[config.mk]
export PLATFORM = ihp-sg13g2
export DESIGN_NAME = uart_tx_ctrl
export DESIGN_NICKNAME = d
export VERILOG_FILES = /design/src/rtl/uart_pkg.sv /design/src/rtl/uart_tx_ctrl.sv
export SDC_FILE = /design/constraint.sdc
export NUM_CORES = 1
export LEC_CHECK = 0
export BUFFER_PORTS_ARGS = -buffer_cell sg13g2_buf_2
export CAP_MARGIN = 30
export CORE_AREA = 18 18 81 84
export DETAILED_ROUTE_END_ITERATION = 8
export DIE_AREA = 0 0 99 102
export GPL_TIMING_DRIVEN = 0
export SLEW_MARGIN = 20
export SYNTH_ARGS = -nofsm -noshare
export SYNTH_HDL_FRONTEND = slang
export SYNTH_SLANG_ARGS = --single-unit
export TNS_END_PERCENT = 50
[constraint.sdc]
create_clock -name clk_i -period 2.1 [get_ports clk_i]
set_clock_uncertainty 0.1 [all_clocks]
set_input_delay 0.315 -clock clk_i [delete_from_list [all_inputs] [get_ports clk_i]]
set_output_delay 0.315 -clock clk_i [all_outputs]
set_load 0.02 [all_outputs]
[src/rtl/uart_pkg.sv]
// rtl/uart_pkg.sv - shared types and helpers for the UART TX path
package uart_pkg;

  typedef enum logic [2:0] {
    IDLE,
    START,
    DATA,
    PARITY,
    STOP
  } tx_state_e;

  localparam logic IDLE_LEVEL = 1'b1;

  // Widest legal data word; narrower words are zero-extended, which leaves XOR parity unchanged.
  localparam int unsigned MAX_DATA_BITS = 9;

  function automatic logic calc_parity(input logic [MAX_DATA_BITS-1:0] data, input logic odd);
    return (^data) ^ odd;
  endfunction

endpackage

[src/rtl/uart_tx_ctrl.sv]
// rtl/uart_tx_ctrl.sv - frame-level UART transmitter FSM (start, data LSB first, parity, stop)
module uart_tx_ctrl
  import uart_pkg::*;
#(
  parameter int unsigned DATA_BITS  = 8,
  parameter int unsigned PARITY_EN  = 0,
  parameter int unsigned PARITY_ODD = 0,
  parameter int unsigned STOP_BITS  = 1
) (
  input  logic                 clk_i,
  input  logic                 rst_i,
  input  logic [DATA_BITS-1:0] tx_data_i,
  input  logic                 tx_valid_i,
  output logic                 tx_ready_o,
  input  logic                 baud_tick_i,
  output logic                 clear_baud_o,
  output logic                 tx_o,
  output logic                 busy_o,
  output logic                 done_o
);

  localparam int unsigned CNT_W = $clog2(DATA_BITS);
  localparam logic [CNT_W-1:0] LAST_BIT = CNT_W'(DATA_BITS - 1);
  localparam logic LAST_STOP = (STOP_BITS == 2);
  localparam logic ODD_SEL = (PARITY_ODD != 0);

  if (DATA_BITS < 5 || DATA_BITS > 9) begin : g_bad_data_bits
    $error("uart_tx_ctrl: DATA_BITS must be 5..9");
  end
  if (STOP_BITS < 1 || STOP_BITS > 2) begin : g_bad_stop_bits
    $error("uart_tx_ctrl: STOP_BITS must be 1 or 2");
  end

  tx_state_e            state_q, state_d;
  logic [DATA_BITS-1:0] shift_q, shift_d;
  logic [CNT_W-1:0]     bit_cnt_q, bit_cnt_d;
  logic                 stop_cnt_q, stop_cnt_d;
  logic                 parity_q, parity_d;
  logic                 tx_q, tx_d;
  logic                 clear_q, clear_d;
  logic                 done_q, done_d;
  logic                 tick;
  logic [MAX_DATA_BITS-1:0] data_ext;

  // The baud flag is stale in the cycle the counter is being cleared.
  assign tick     = baud_tick_i && !clear_q;
  assign data_ext = MAX_DATA_BITS'(tx_data_i);

  always_ff @(posedge clk_i or posedge rst_i) begin
    if (rst_i) begin
      state_q    <= IDLE;
      shift_q    <= '0;
      bit_cnt_q  <= '0;
      stop_cnt_q <= 1'b0;
      parity_q   <= 1'b0;
      tx_q       <= IDLE_LEVEL;
      clear_q    <= 1'b0;
      done_q     <= 1'b0;
    end else begin
      state_q    <= state_d;
      shift_q    <= shift_d;
      bit_cnt_q  <= bit_cnt_d;
      stop_cnt_q <= stop_cnt_d;
      parity_q   <= parity_d;
      tx_q       <= tx_d;
      clear_q    <= clear_d;
      done_q     <= done_d;
    end
  end

  always_comb begin
    state_d    = state_q;
    shift_d    = shift_q;
    bit_cnt_d  = bit_cnt_q;
    stop_cnt_d = stop_cnt_q;
    parity_d   = parity_q;
    tx_d       = tx_q;
    clear_d    = 1'b0;
    done_d     = 1'b0;

    unique case (state_q)
      IDLE: begin
        tx_d = IDLE_LEVEL;
        if (tx_valid_i) begin
          shift_d    = tx_data_i;
          parity_d   = calc_parity(data_ext, ODD_SEL);
          bit_cnt_d  = '0;
          stop_cnt_d = 1'b0;
          tx_d       = 1'b0;
          clear_d    = 1'b1;
          state_d    = START;
        end
      end
      START: begin
        if (tick) begin
          tx_d      = shift_q[0];
          bit_cnt_d = '0;
          clear_d   = 1'b1;
          state_d   = DATA;
        end
      end
      DATA: begin
        if (tick) begin
          shift_d = shift_q >> 1;
          clear_d = 1'b1;
          if (bit_cnt_q == LAST_BIT) begin
            if (PARITY_EN != 0) begin
              tx_d    = parity_q;
              state_d = PARITY;
            end else begin
              tx_d       = 1'b1;
              stop_cnt_d = 1'b0;
              state_d    = STOP;
            end
          end else begin
            tx_d      = shift_q[1];
            bit_cnt_d = bit_cnt_q + CNT_W'(1);
          end
        end
      end
      PARITY: begin
        if (tick) begin
          tx_d       = 1'b1;
          stop_cnt_d = 1'b0;
          clear_d    = 1'b1;
          state_d    = STOP;
        end
      end
      STOP: begin
        if (tick) begin
          if (stop_cnt_q == LAST_STOP) begin
            done_d  = 1'b1;
            state_d = IDLE;
          end else begin
            stop_cnt_d = 1'b1;
            clear_d    = 1'b1;
          end
        end
      end
      default: begin
        tx_d    = IDLE_LEVEL;
        state_d = IDLE;
      end
    endcase
  end

  assign tx_ready_o   = (state_q == IDLE);
  assign busy_o       = (state_q != IDLE);
  assign tx_o         = tx_q;
  assign clear_baud_o = clear_q;
  assign done_o       = done_q;

endmodule
======== After elaboration in Yosys (flattened, before gate mapping) ========
Cells that the tools add are included.
word-level totals
  bits of input ports ..................... 12
  output and inout port bits .............. 5
  bits in registers ....................... 18
  logic and storage cells ................. 71
operators by class
  reduce and logical (&&, ||, !) cells .... 13
  muxes and demuxes ....................... 36
  add/subtract/negate cells ............... 1
  eq/ne operators ......................... 13
  bitwise logic cells ..................... 1
operators by type and width
  cell                   number
  $mux W3                11
  $mux W1                17
  $mux W8                2
  $ne A2 B2 Y1 const B   8
  $pmux W8 S2            1
  $pmux W3 S5            1
  $pmux W3 S3            1
  $reduce_and A7 Y1      1
  $eq A3 B2 Y1 const B   2
  $eq A3 B3 Y1 const B   2
  $reduce_and A6 Y1      1
  $reduce_bool A3 Y1     2
  $pmux W1 S5            1
  $reduce_and A5 Y1      1
  $pmux W1 S4            1
  $reduce_and A4 Y1      1
  $reduce_bool A4 Y1     1
  $add A3 B1 Y3 const B  1
  $eq A3 B1 Y1 const B   1
  $logic_not A3 Y1       1
  $pmux W1 S3            1
  $reduce_and A3 Y1      1
  $reduce_or A3 Y1       1
  $reduce_bool A2 Y1     1
  3 further kinds        3

======== Logic depth before layout (Yosys ltp) ========
Gate-level depths: netlist of the first run.
  depth after elaboration ................. 4
  mapped depth ............................ 5
  mapped depth without buffers ............ 4

======== Worst setup path after synthesis of the first run ========
Ideal clock, no wire load.
  path kind ............................... register -> output
  from .................................... reg state_q[2]
  to ...................................... out busy_o
  path buffers ............................ 1
  stages on the path, launching flop included .. 4
  required time ........................... 1.685 ns
  data arrival time ....................... 0.761 ns
  setup slack ............................. 0.924 ns
  cell sequence ........................... dfrbpq_1 buf_2 nor3_1 inv_1
on the way
  word-level cells in the longest chain between the ends .. 1
RTL lines
  element                 line                 text
  from (decl)             uart_tx_ctrl.sv:34   tx_state_e state_q, state_d;
  from (signal assigned)  uart_tx_ctrl.sv:60   state_q <= state_d;
  $reduce_bool A3 Y1      uart_tx_ctrl.sv:148  assign busy_o = (state_q != IDLE);
  to (decl)               uart_tx_ctrl.sv:18   output logic busy_o,
No other way between the ends.

======== Worst setup path in the final report of the first run ========
Same ends and word-level chain as after synthesis.

==> results of run 1 <==
flip-flops by register name (all words and copies together) (netlist names):
register	cells
done_o	1
clear_baud_o	1
shift_q	8
tx_o	1
bit_cnt_q	3
state_q	3
path summary, 6_finish.rpt:
check | depth (start not counted) | startpoint | end
min reg2reg | 2 | shift_q[7] | shift_q[7]
max reg2reg | 6 | state_q[1] | bit_cnt_q[2]
min | 3 | tx_data_i[7] | shift_q[7]
max | 5 | state_q[2] | busy_o
min in group asynchronous | 2 | rst_i | state_q[2]
max in group asynchronous | 4 | rst_i | shift_q[3]
placed cells by master (no fill, tap or decap), types with 2 or more instances in the layout:
| master | synthesis | layout |
|---|---|---|
| and2_1 | 2 | 2 |
| buf_2 | 1 | 22 |
| a21oi_1 | 5 | 5 |
| nand3_1 | 2 | 2 |
| nor2_1 | 4 | 4 |
| a21o_1 | 2 | 2 |
| buf_1 | 0 | 4 |
| mux2_1 | 15 | 15 |
| nand2_1 | 5 | 5 |
| inv_1 | 8 | 11 |
| dfrbpq_1 | 17 | 17 |
| o21ai_1 | 7 | 7 |
| nand4_1 | 2 | 2 |
| nand2b_1 | 3 | 3 |
| a22oi_1 | 2 | 2 |
| nand2_2 | 2 | 2 |
logic make-up after synthesis:
group           synth area share, %
compound gates                 11.5
buf+inv                        4.74
flops                          51.8
mux                            16.9
simple gates                   15.0
layout make-up:
cell class | instances | area [um^2]
inverters | 8 | 43.5
flip-flops and latches | 17 | 833
plain buffers | 2 | 32.7
clock inverters | 3 | 16.3
fillers | 252 | 2170
repair buffers | 20 | 174
clock buffers | 5 | 45.4
multi-input cells | 59 | 699
power by group:
| part | internal (mW) | total, mW | switching (mW) |
|---|---|---|---|
| registers | 0.619 | 0.674 | 0.0548 |
| logic | 0.232 | 0.445 | 0.213 |
| clock network | 0.0515 | 0.125 | 0.0731 |
| total | 0.903 | 1.24 | 0.341 |
worst max-delay path, cell delays in order, from the launching register on:
cell and delay [ps]:
dfrbpq_1 200, buf_2 90, buf_1 140, nor3_1 250
inv_1 70, buf_2 110
metal layers:
metal / vias up / wire (um) / track usage [%]
Metal2: 288 / 1440 / 10.3
Metal4: 0 / 52 / 0
Metal3: 6 / 1230 / 6.69
Metal1: 368 / - / -
Metal5: - / 0 / 0
==> out/metrics.cfg, run 1 <==
[clocking]
cts.sink_count=17
root_buffer=buf_2
cts.clk_slew.worst_paths_ps=60
htreeDepth=2
clk_latency_ps=190
cts_hold_buf=0
cts_resized=0
ctsLongestPathBuffers=2
post-cts-setup-buffers=0
cts_tree=done
numCtsBuffers=5

[layout]
diodes=0
fin_area_um2=1840
syn2layout_area_growth_pct=14.7
post-route-util_pct=46.0
drive_gt1_share_pct=24.6
instances_no_fill=114
final_nets=125

[setup_path]
critPathKind=flip-flop to output pin
crit_arrival_ps=1040
cp-start-kind=flip-flop
regToRegSetupSlack_ps=850
required_ps=1680
endpoint_kind=output pin
crit_fanout=8

[detailed_routing]
vias=662
dr.pass1.iters=4
routedWlPerCell_um=23.9
postRouteAntennaNets=0
avgViaCountPerCell=5.81
route.detailed.drc=0
first_iter_violations=36
wl_um=2730

[timing]
drv_slew=0
fmax_mhz=687
setup_viol=0
period_needed_ps=1450
rsz0062_at_grt=false
holdWs_ps=192
max_slew.worst_pin.slew_ps=267
tns_ps=0
max_slew_margin_pct=89.4
drv_fanout=0
finalHoldViolations=0
finalCritPeriodShare_pct=69.3
layout_setup_ws_ps=645

[synth]
yosysTopAreaCell=dfrbpq_1
ys_ff_latch=17
seq_area_frac_synth_pct=51.8
synth_cell_type_count=24
synth_top_area_share_pct=51.8
synth_nets=98
ys_warn_count=1
yosysMostFrequentCell=dfrbpq_1
netlist_instances=86
yosys-top-cells-count=dfrbpq_1 (17), mux2_1 (15), inv_1 (8)
synthTopCellsByArea=dfrbpq_1 (52%), mux2_1 (17%), o21ai_1 (4.0%)
synth_area_um2=1610
avgSynthCellArea_um2=18.7
ys.flop_type=dfrbpq_1

[status]
outcome=complete, no violations

[floorplan]
die_h_um=102
fp-row-count=17
pin_count=17
die_area_um2=10100
initial_utilization_pct=40.1
fp.dieW_um=99
nWellTaps=0
core-area_um2=4010

[grt]
grt_max_degree=9
grt_pass1_vias=711
antenna_found_initial=0
grt_usage_pct=4.17
grt_first_pass_wirelength_um=4360
overflow=0

[place]
dpl_cell_area_um2=1780
port_buffers=16
pre_cts_ws_ps=784
place_congestion=0.484
dp_hpwl_um=2090
dpl.cell_count=106

[power]
leakage_nw=143
ir_drop_uv=6670
power.density_nw_per_um2=675
finalPower_mw=1.24

[flow_run]
maxCapViolCount=0

[worst_hold_path]
hold_class=primary input to flip-flop

(Power assumes the default switching activity.)
==> run 2, diff against run 1 <==
ABC_AREA = 1   (was default)
clock period = 1.5 ns   (was 2.1 ns; I/O delays follow)
==> out/metrics.cfg, run 2 <==
[synth]
synthTopCellsByArea=dfrbpq_1 (50%), nand2_1 (12%), o21ai_1 (8.6%)
netlist_instances=112
ys_warn_count=1
yosysTopAreaCell=dfrbpq_1
yosys-top-cells-count=nand2_1 (27), dfrbpq_1 (17), o21ai_1 (16)
synth_top_area_share_pct=49.5
seq_area_frac_synth_pct=49.5
ys.flop_type=dfrbpq_1
yosysMostFrequentCell=nand2_1
avgSynthCellArea_um2=15.0
synth_area_um2=1680
ys_ff_latch=17
synth_nets=124
synth_cell_type_count=21

[setup_path]
crit_fanout=8
regToRegSetupSlack_ps=240
cp-start-kind=flip-flop
crit_arrival_ps=1220
rr_worst_depth=6
endpoint_kind=flip-flop
critPathKind=flip-flop to flip-flop
r2r-end=shift_q[3]
reg2reg_from=state_q[0]
required_ps=1460

[power]
clockPowerShare_pct=9.5
pwr-share-seq_pct=51.8
p_int_mw=1.25
finalPower_mw=1.86
leakage_nw=139
ir_drop_uv=6950
power_frac_comb_pct=38.6
switching_share_pct=32.9
power.density_nw_per_um2=969
switching_power_uw=610

[clocking]
root_buffer=buf_2
htreeDepth=2
numCtsBuffers=5
cts_tree=done
cts.sink_count=17
cts_resized=0
cts.clk_slew.worst_paths_ps=60
ctsLongestPathBuffers=2
cts_hold_buf=0
post-cts-setup-buffers=0
clk_latency_ps=190

[floorplan]
nWellTaps=0
core-area_um2=4010
die_h_um=102
fp.dieW_um=99
initial_utilization_pct=41.9
pin_count=17
fp-row-count=17
die_area_um2=10100

[worst_hold_path]
min_from=tx_data_i[7]
min_to=shift_q[7]
worstHoldPathCells=3
hold_class=primary input to flip-flop

[layout]
layout_commonest_cell=nand2_1
syn2layout_area_growth_pct=14.0
final_cell_mix=nand2_1 (27), buf_2 (21), dfrbpq_1 (17), o21ai_1 (16), inv_1 (11)
num-fill-cells=242
fin_area_um2=1920
drive_gt1_share_pct=25.7
final_nets=151
largest-register=shift_q
largest_registers=shift_q (8), bit_cnt_q (3), state_q (3)
diodes=0
largest_reg_flops=8

[detailed_routing]
dr.pass1.iters=4
route.detailed.drc=0
first_iter_violations=77
vias=790
postRouteAntennaNets=0
routedWlPerCell_um=20.6
avgViaCountPerCell=5.64
wl_um=2890

[timing]
rsz0062_at_grt=false
drv_slew=0
max_slew_margin_pct=89.9
drv_fanout=0
fmax_mhz=795
finalCritPeriodShare_pct=83.9
max_slew.worst_pin.slew_ps=253
tns_ps=0
period_needed_ps=1260
finalHoldViolations=0
setup_viol=0

[place]
port_buffers=16
dpl_cell_area_um2=1860
dp_hpwl_um=2280
place_congestion=0.473

[grt]
grt_first_pass_wirelength_um=4880
grt_max_degree=9
grt_pass1_vias=844
grt_usage_pct=4.61
overflow=0
antenna_found_initial=0

[flow_run]
maxCapViolCount=0

[status]
outcome=complete, no violations

[run 2: cell families (layout without fill, tap and decap cells)]
group,Yosys count,in the layout,share of synthesized area (%)
simple gates,59,59,30.4
compound gates,23,23,13.1
buf+inv,12,40,6.15
xor+xnor,1,1,0.863
flops,17,17,49.5
[run 2: worst max-delay path, cell delays in order, from the launching register on]
cell and delay, ps:
dfrbpq_1 290, nor2_2 120, a21oi_2 110, nand2_2 130
buf_4 110, buf_1 140, o21ai_1 120
[run 2: per-stage QoR]
step	hold WS (ps)	cells	setup WS [ps]	utilization (%)
after global routing	108	140	141	47.8
after CTS	111	140	244	47.8
after floorplan	165	112	446	-
final	115	140	241	47.8
after global placement	176	128	432	45.6
after detailed placement	179	132	261	46.3
[run 2: area by class of cell]
cell class / count / area [um^2] / share of cell area [%]
Buffer: 2 / 38.1 / 1.99
Clock buffer: 5 / 45.4 / 2.37
Clock inverter: 3 / 16.3 / 0.851
Inverter: 10 / 65.3 / 3.41
Multi-Input combinational cell: 83 / 746 / 38.9
Sequential cell: 17 / 833 / 43.4
Timing Repair Buffer: 20 / 174 / 9.08
[run 2: power by group through the flow]
stage	clock network, mW	registers (mW)	logic, mW
2_1_floorplan	0	0.958	0.539
3_3_place_gp	0	0.968	0.691
5_1_grt	0.201	0.980	0.805
6_report	0.177	0.963	0.718
3_5_place_dp	0	0.973	0.718
4_1_cts	0.181	0.964	0.721
[run 2: worst max path at each step]
| stage | slack [ps] | depth (start not counted) | startpoint | end |
|---|---|---|---|---|
| after floorplan | 450 | 7 | state_q[0] | state_q[1] |
| after global placement | 430 | 6 | state_q[0] | bit_cnt_q[0] |
| after detailed placement | 260 | 6 | state_q[2] | shift_q[4] |
| after CTS | 240 | 7 | state_q[1] | shift_q[4] |
| after global routing | 140 | 7 | state_q[1] | shift_q[4] |
| final | 240 | 6 | state_q[0] | shift_q[3] |
[run 2: metal layers]
layer / share of wire, % / track usage (%) / wire length (um) / up-vias
Metal5: 0 / 0 / 0 / -
Metal1: - / - / - / 436
Metal2: 55 / 11.9 / 1580 / 350
Metal3: 44 / 6.99 / 1270 / 4
Metal4: 1.2 / 0 / 36 / 0
==> run 3, diff against run 2 <==
ABC_AREA = 0   (was 1)
clock period = 1.2 ns   (was 1.5 ns; I/O delays follow)
==> out/metrics.cfg, run 3 (synthesis results as in run 1) <==
[clocking]
cts.sink_count=17
ctsLongestPathBuffers=2
cts_tree=done
cts_hold_buf=0
numCtsBuffers=5
clk_latency_ps=190
cts.clk_slew.worst_paths_ps=60
htreeDepth=2
root_buffer=buf_2

[grt]
grt_usage_pct=4.21
grt_max_degree=9
grt_first_pass_wirelength_um=4400
grt_pass1_vias=706
antenna_found_initial=0
overflow=0

[setup_path]
crit_fanout=8
cp-start-kind=flip-flop
crit_chain=buf_2 -> buf_8 -> nor3_2 -> inv_1 -> buf_2
rr_worst_depth=5
required_ps=920
reg2reg_from=state_q[0]
crit_arrival_ps=860
critPathKind=flip-flop to output pin
endpoint_kind=output pin
path_buf_inv=4
r2r-end=shift_q[1]
max_stage_delay_ps=200
cp_top_family=buffers and inverters
timing.critical_path.slowest_stage_cell=dfrbpq_2
regToRegSetupSlack_ps=110
critPathMostFrequentCell=buf_2

[layout]
fin_area_um2=1950
largest_reg_flops=8
regArea_um2=835
instances_no_fill=119
final_cell_mix=buf_2 (22), dfrbpq_1 (16), mux2_1 (15), inv_1 (11), o21ai_1 (7)
largest_registers=shift_q (8), bit_cnt_q (3), state_q (3)
largest-register=shift_q
num-fill-cells=247
multiInputGateArea_um2=724
syn2layout_area_growth_pct=21.6
layout_commonest_cell=buf_2
drive_gt1_share_pct=31.1
diodes=0
final_nets=130
post-route-util_pct=48.7

[timing]
finalHoldViolations=0
max_slew.worst_pin.slew_ps=233
fmax_mhz=875
period_needed_ps=1140
drv_fanout=0
tns_ps=0
max_slew_margin_pct=90.7
finalCritPeriodShare_pct=95.2
layout_setup_ws_ps=57.4
holdWs_ps=57.1
rsz0062_at_grt=true
setup_viol=0
drv_slew=0

[worst_hold_path]
hold_class=primary input to flip-flop
min_from=tx_data_i[7]
worstHoldPathCells=3
min_to=shift_q[7]

[floorplan]
core-area_um2=4010
die_h_um=102
initial_utilization_pct=40.1
nWellTaps=0
pin_count=17
fp-row-count=17
fp.dieW_um=99
die_area_um2=10100

[power]
ir_drop_uv=10200
leakage_nw=138
finalPower_mw=2.31
power.density_nw_per_um2=1180

[detailed_routing]
vias=686
avgViaCountPerCell=5.76
postRouteAntennaNets=0
route.detailed.drc=0
highest_layer=Metal4
dr_wl_metal4_um=48
wl_um=2830
dr_wl_metal3_um=1210
wl_metal2_um=1560
dr.pass1.iters=4
routedWlPerCell_um=23.7
first_iter_violations=43

[place]
place_congestion=0.484
dpl_cell_area_um2=1780
port_buffers=16
dp_hpwl_um=2090
dpl.cell_count=106
pre_cts_ws_ps=-26.1

[status]
outcome=complete, no violations

[flow_run]
maxCapViolCount=0

## run 3: where the power goes
group | internal (mW) | switching (mW)
logic | 0.498 | 0.402
registers | 1.09 | 0.105
clock network | 0.0901 | 0.127
## run 3: repair_timing
action | CTS | global route
hold endpoints to repair | 0 | 0
endpoints found under the setup margin | 8 | 11
gates cloned | 0 | 0
pin swaps | 1 | 4
gates resized for setup | 5 | 5
setup buffers | 0 | 5
## run 3: cell type report
| class | instances | area share [%] |
|---|---|---|
| Sequential cell | 17 | 42.7 |
| Multi-Input combinational cell | 59 | 37.0 |
| Timing Repair Buffer | 25 | 13.2 |
| Clock buffer | 5 | 2.32 |
| Inverter | 8 | 2.23 |
| Buffer | 2 | 1.67 |
| Clock inverter | 3 | 0.836 |
## run 3: worst max path at each step
| stage | from | end | slack [ps] | cells after the start |
|---|---|---|---|---|
| final | state_q[2] | busy_o | 60 | 5 |
| after global routing | state_q[2] | busy_o | -30 | 5 |
| after detailed placement | state_q[1] | bit_cnt_q[2] | -30 | 6 |
| after global placement | baud_tick_i | shift_q[3] | 40 | 5 |
| after floorplan | state_q[2] | busy_o | 160 | 3 |
| after CTS | state_q[2] | busy_o | 20 | 5 |
## run 3: worst min-delay path: stages
cell and delay (ps):
buf_2 60, nand3_1 40, o21ai_1 40
## run 3: layer usage
| layer | global-route usage [%] | vias up |
|---|---|---|
| Metal2 | 10.5 | 300 |
| Metal1 | - | 380 |
| Metal3 | 6.69 | 6 |
| Metal5 | 0 | - |
| Metal4 | 0 | 0 |
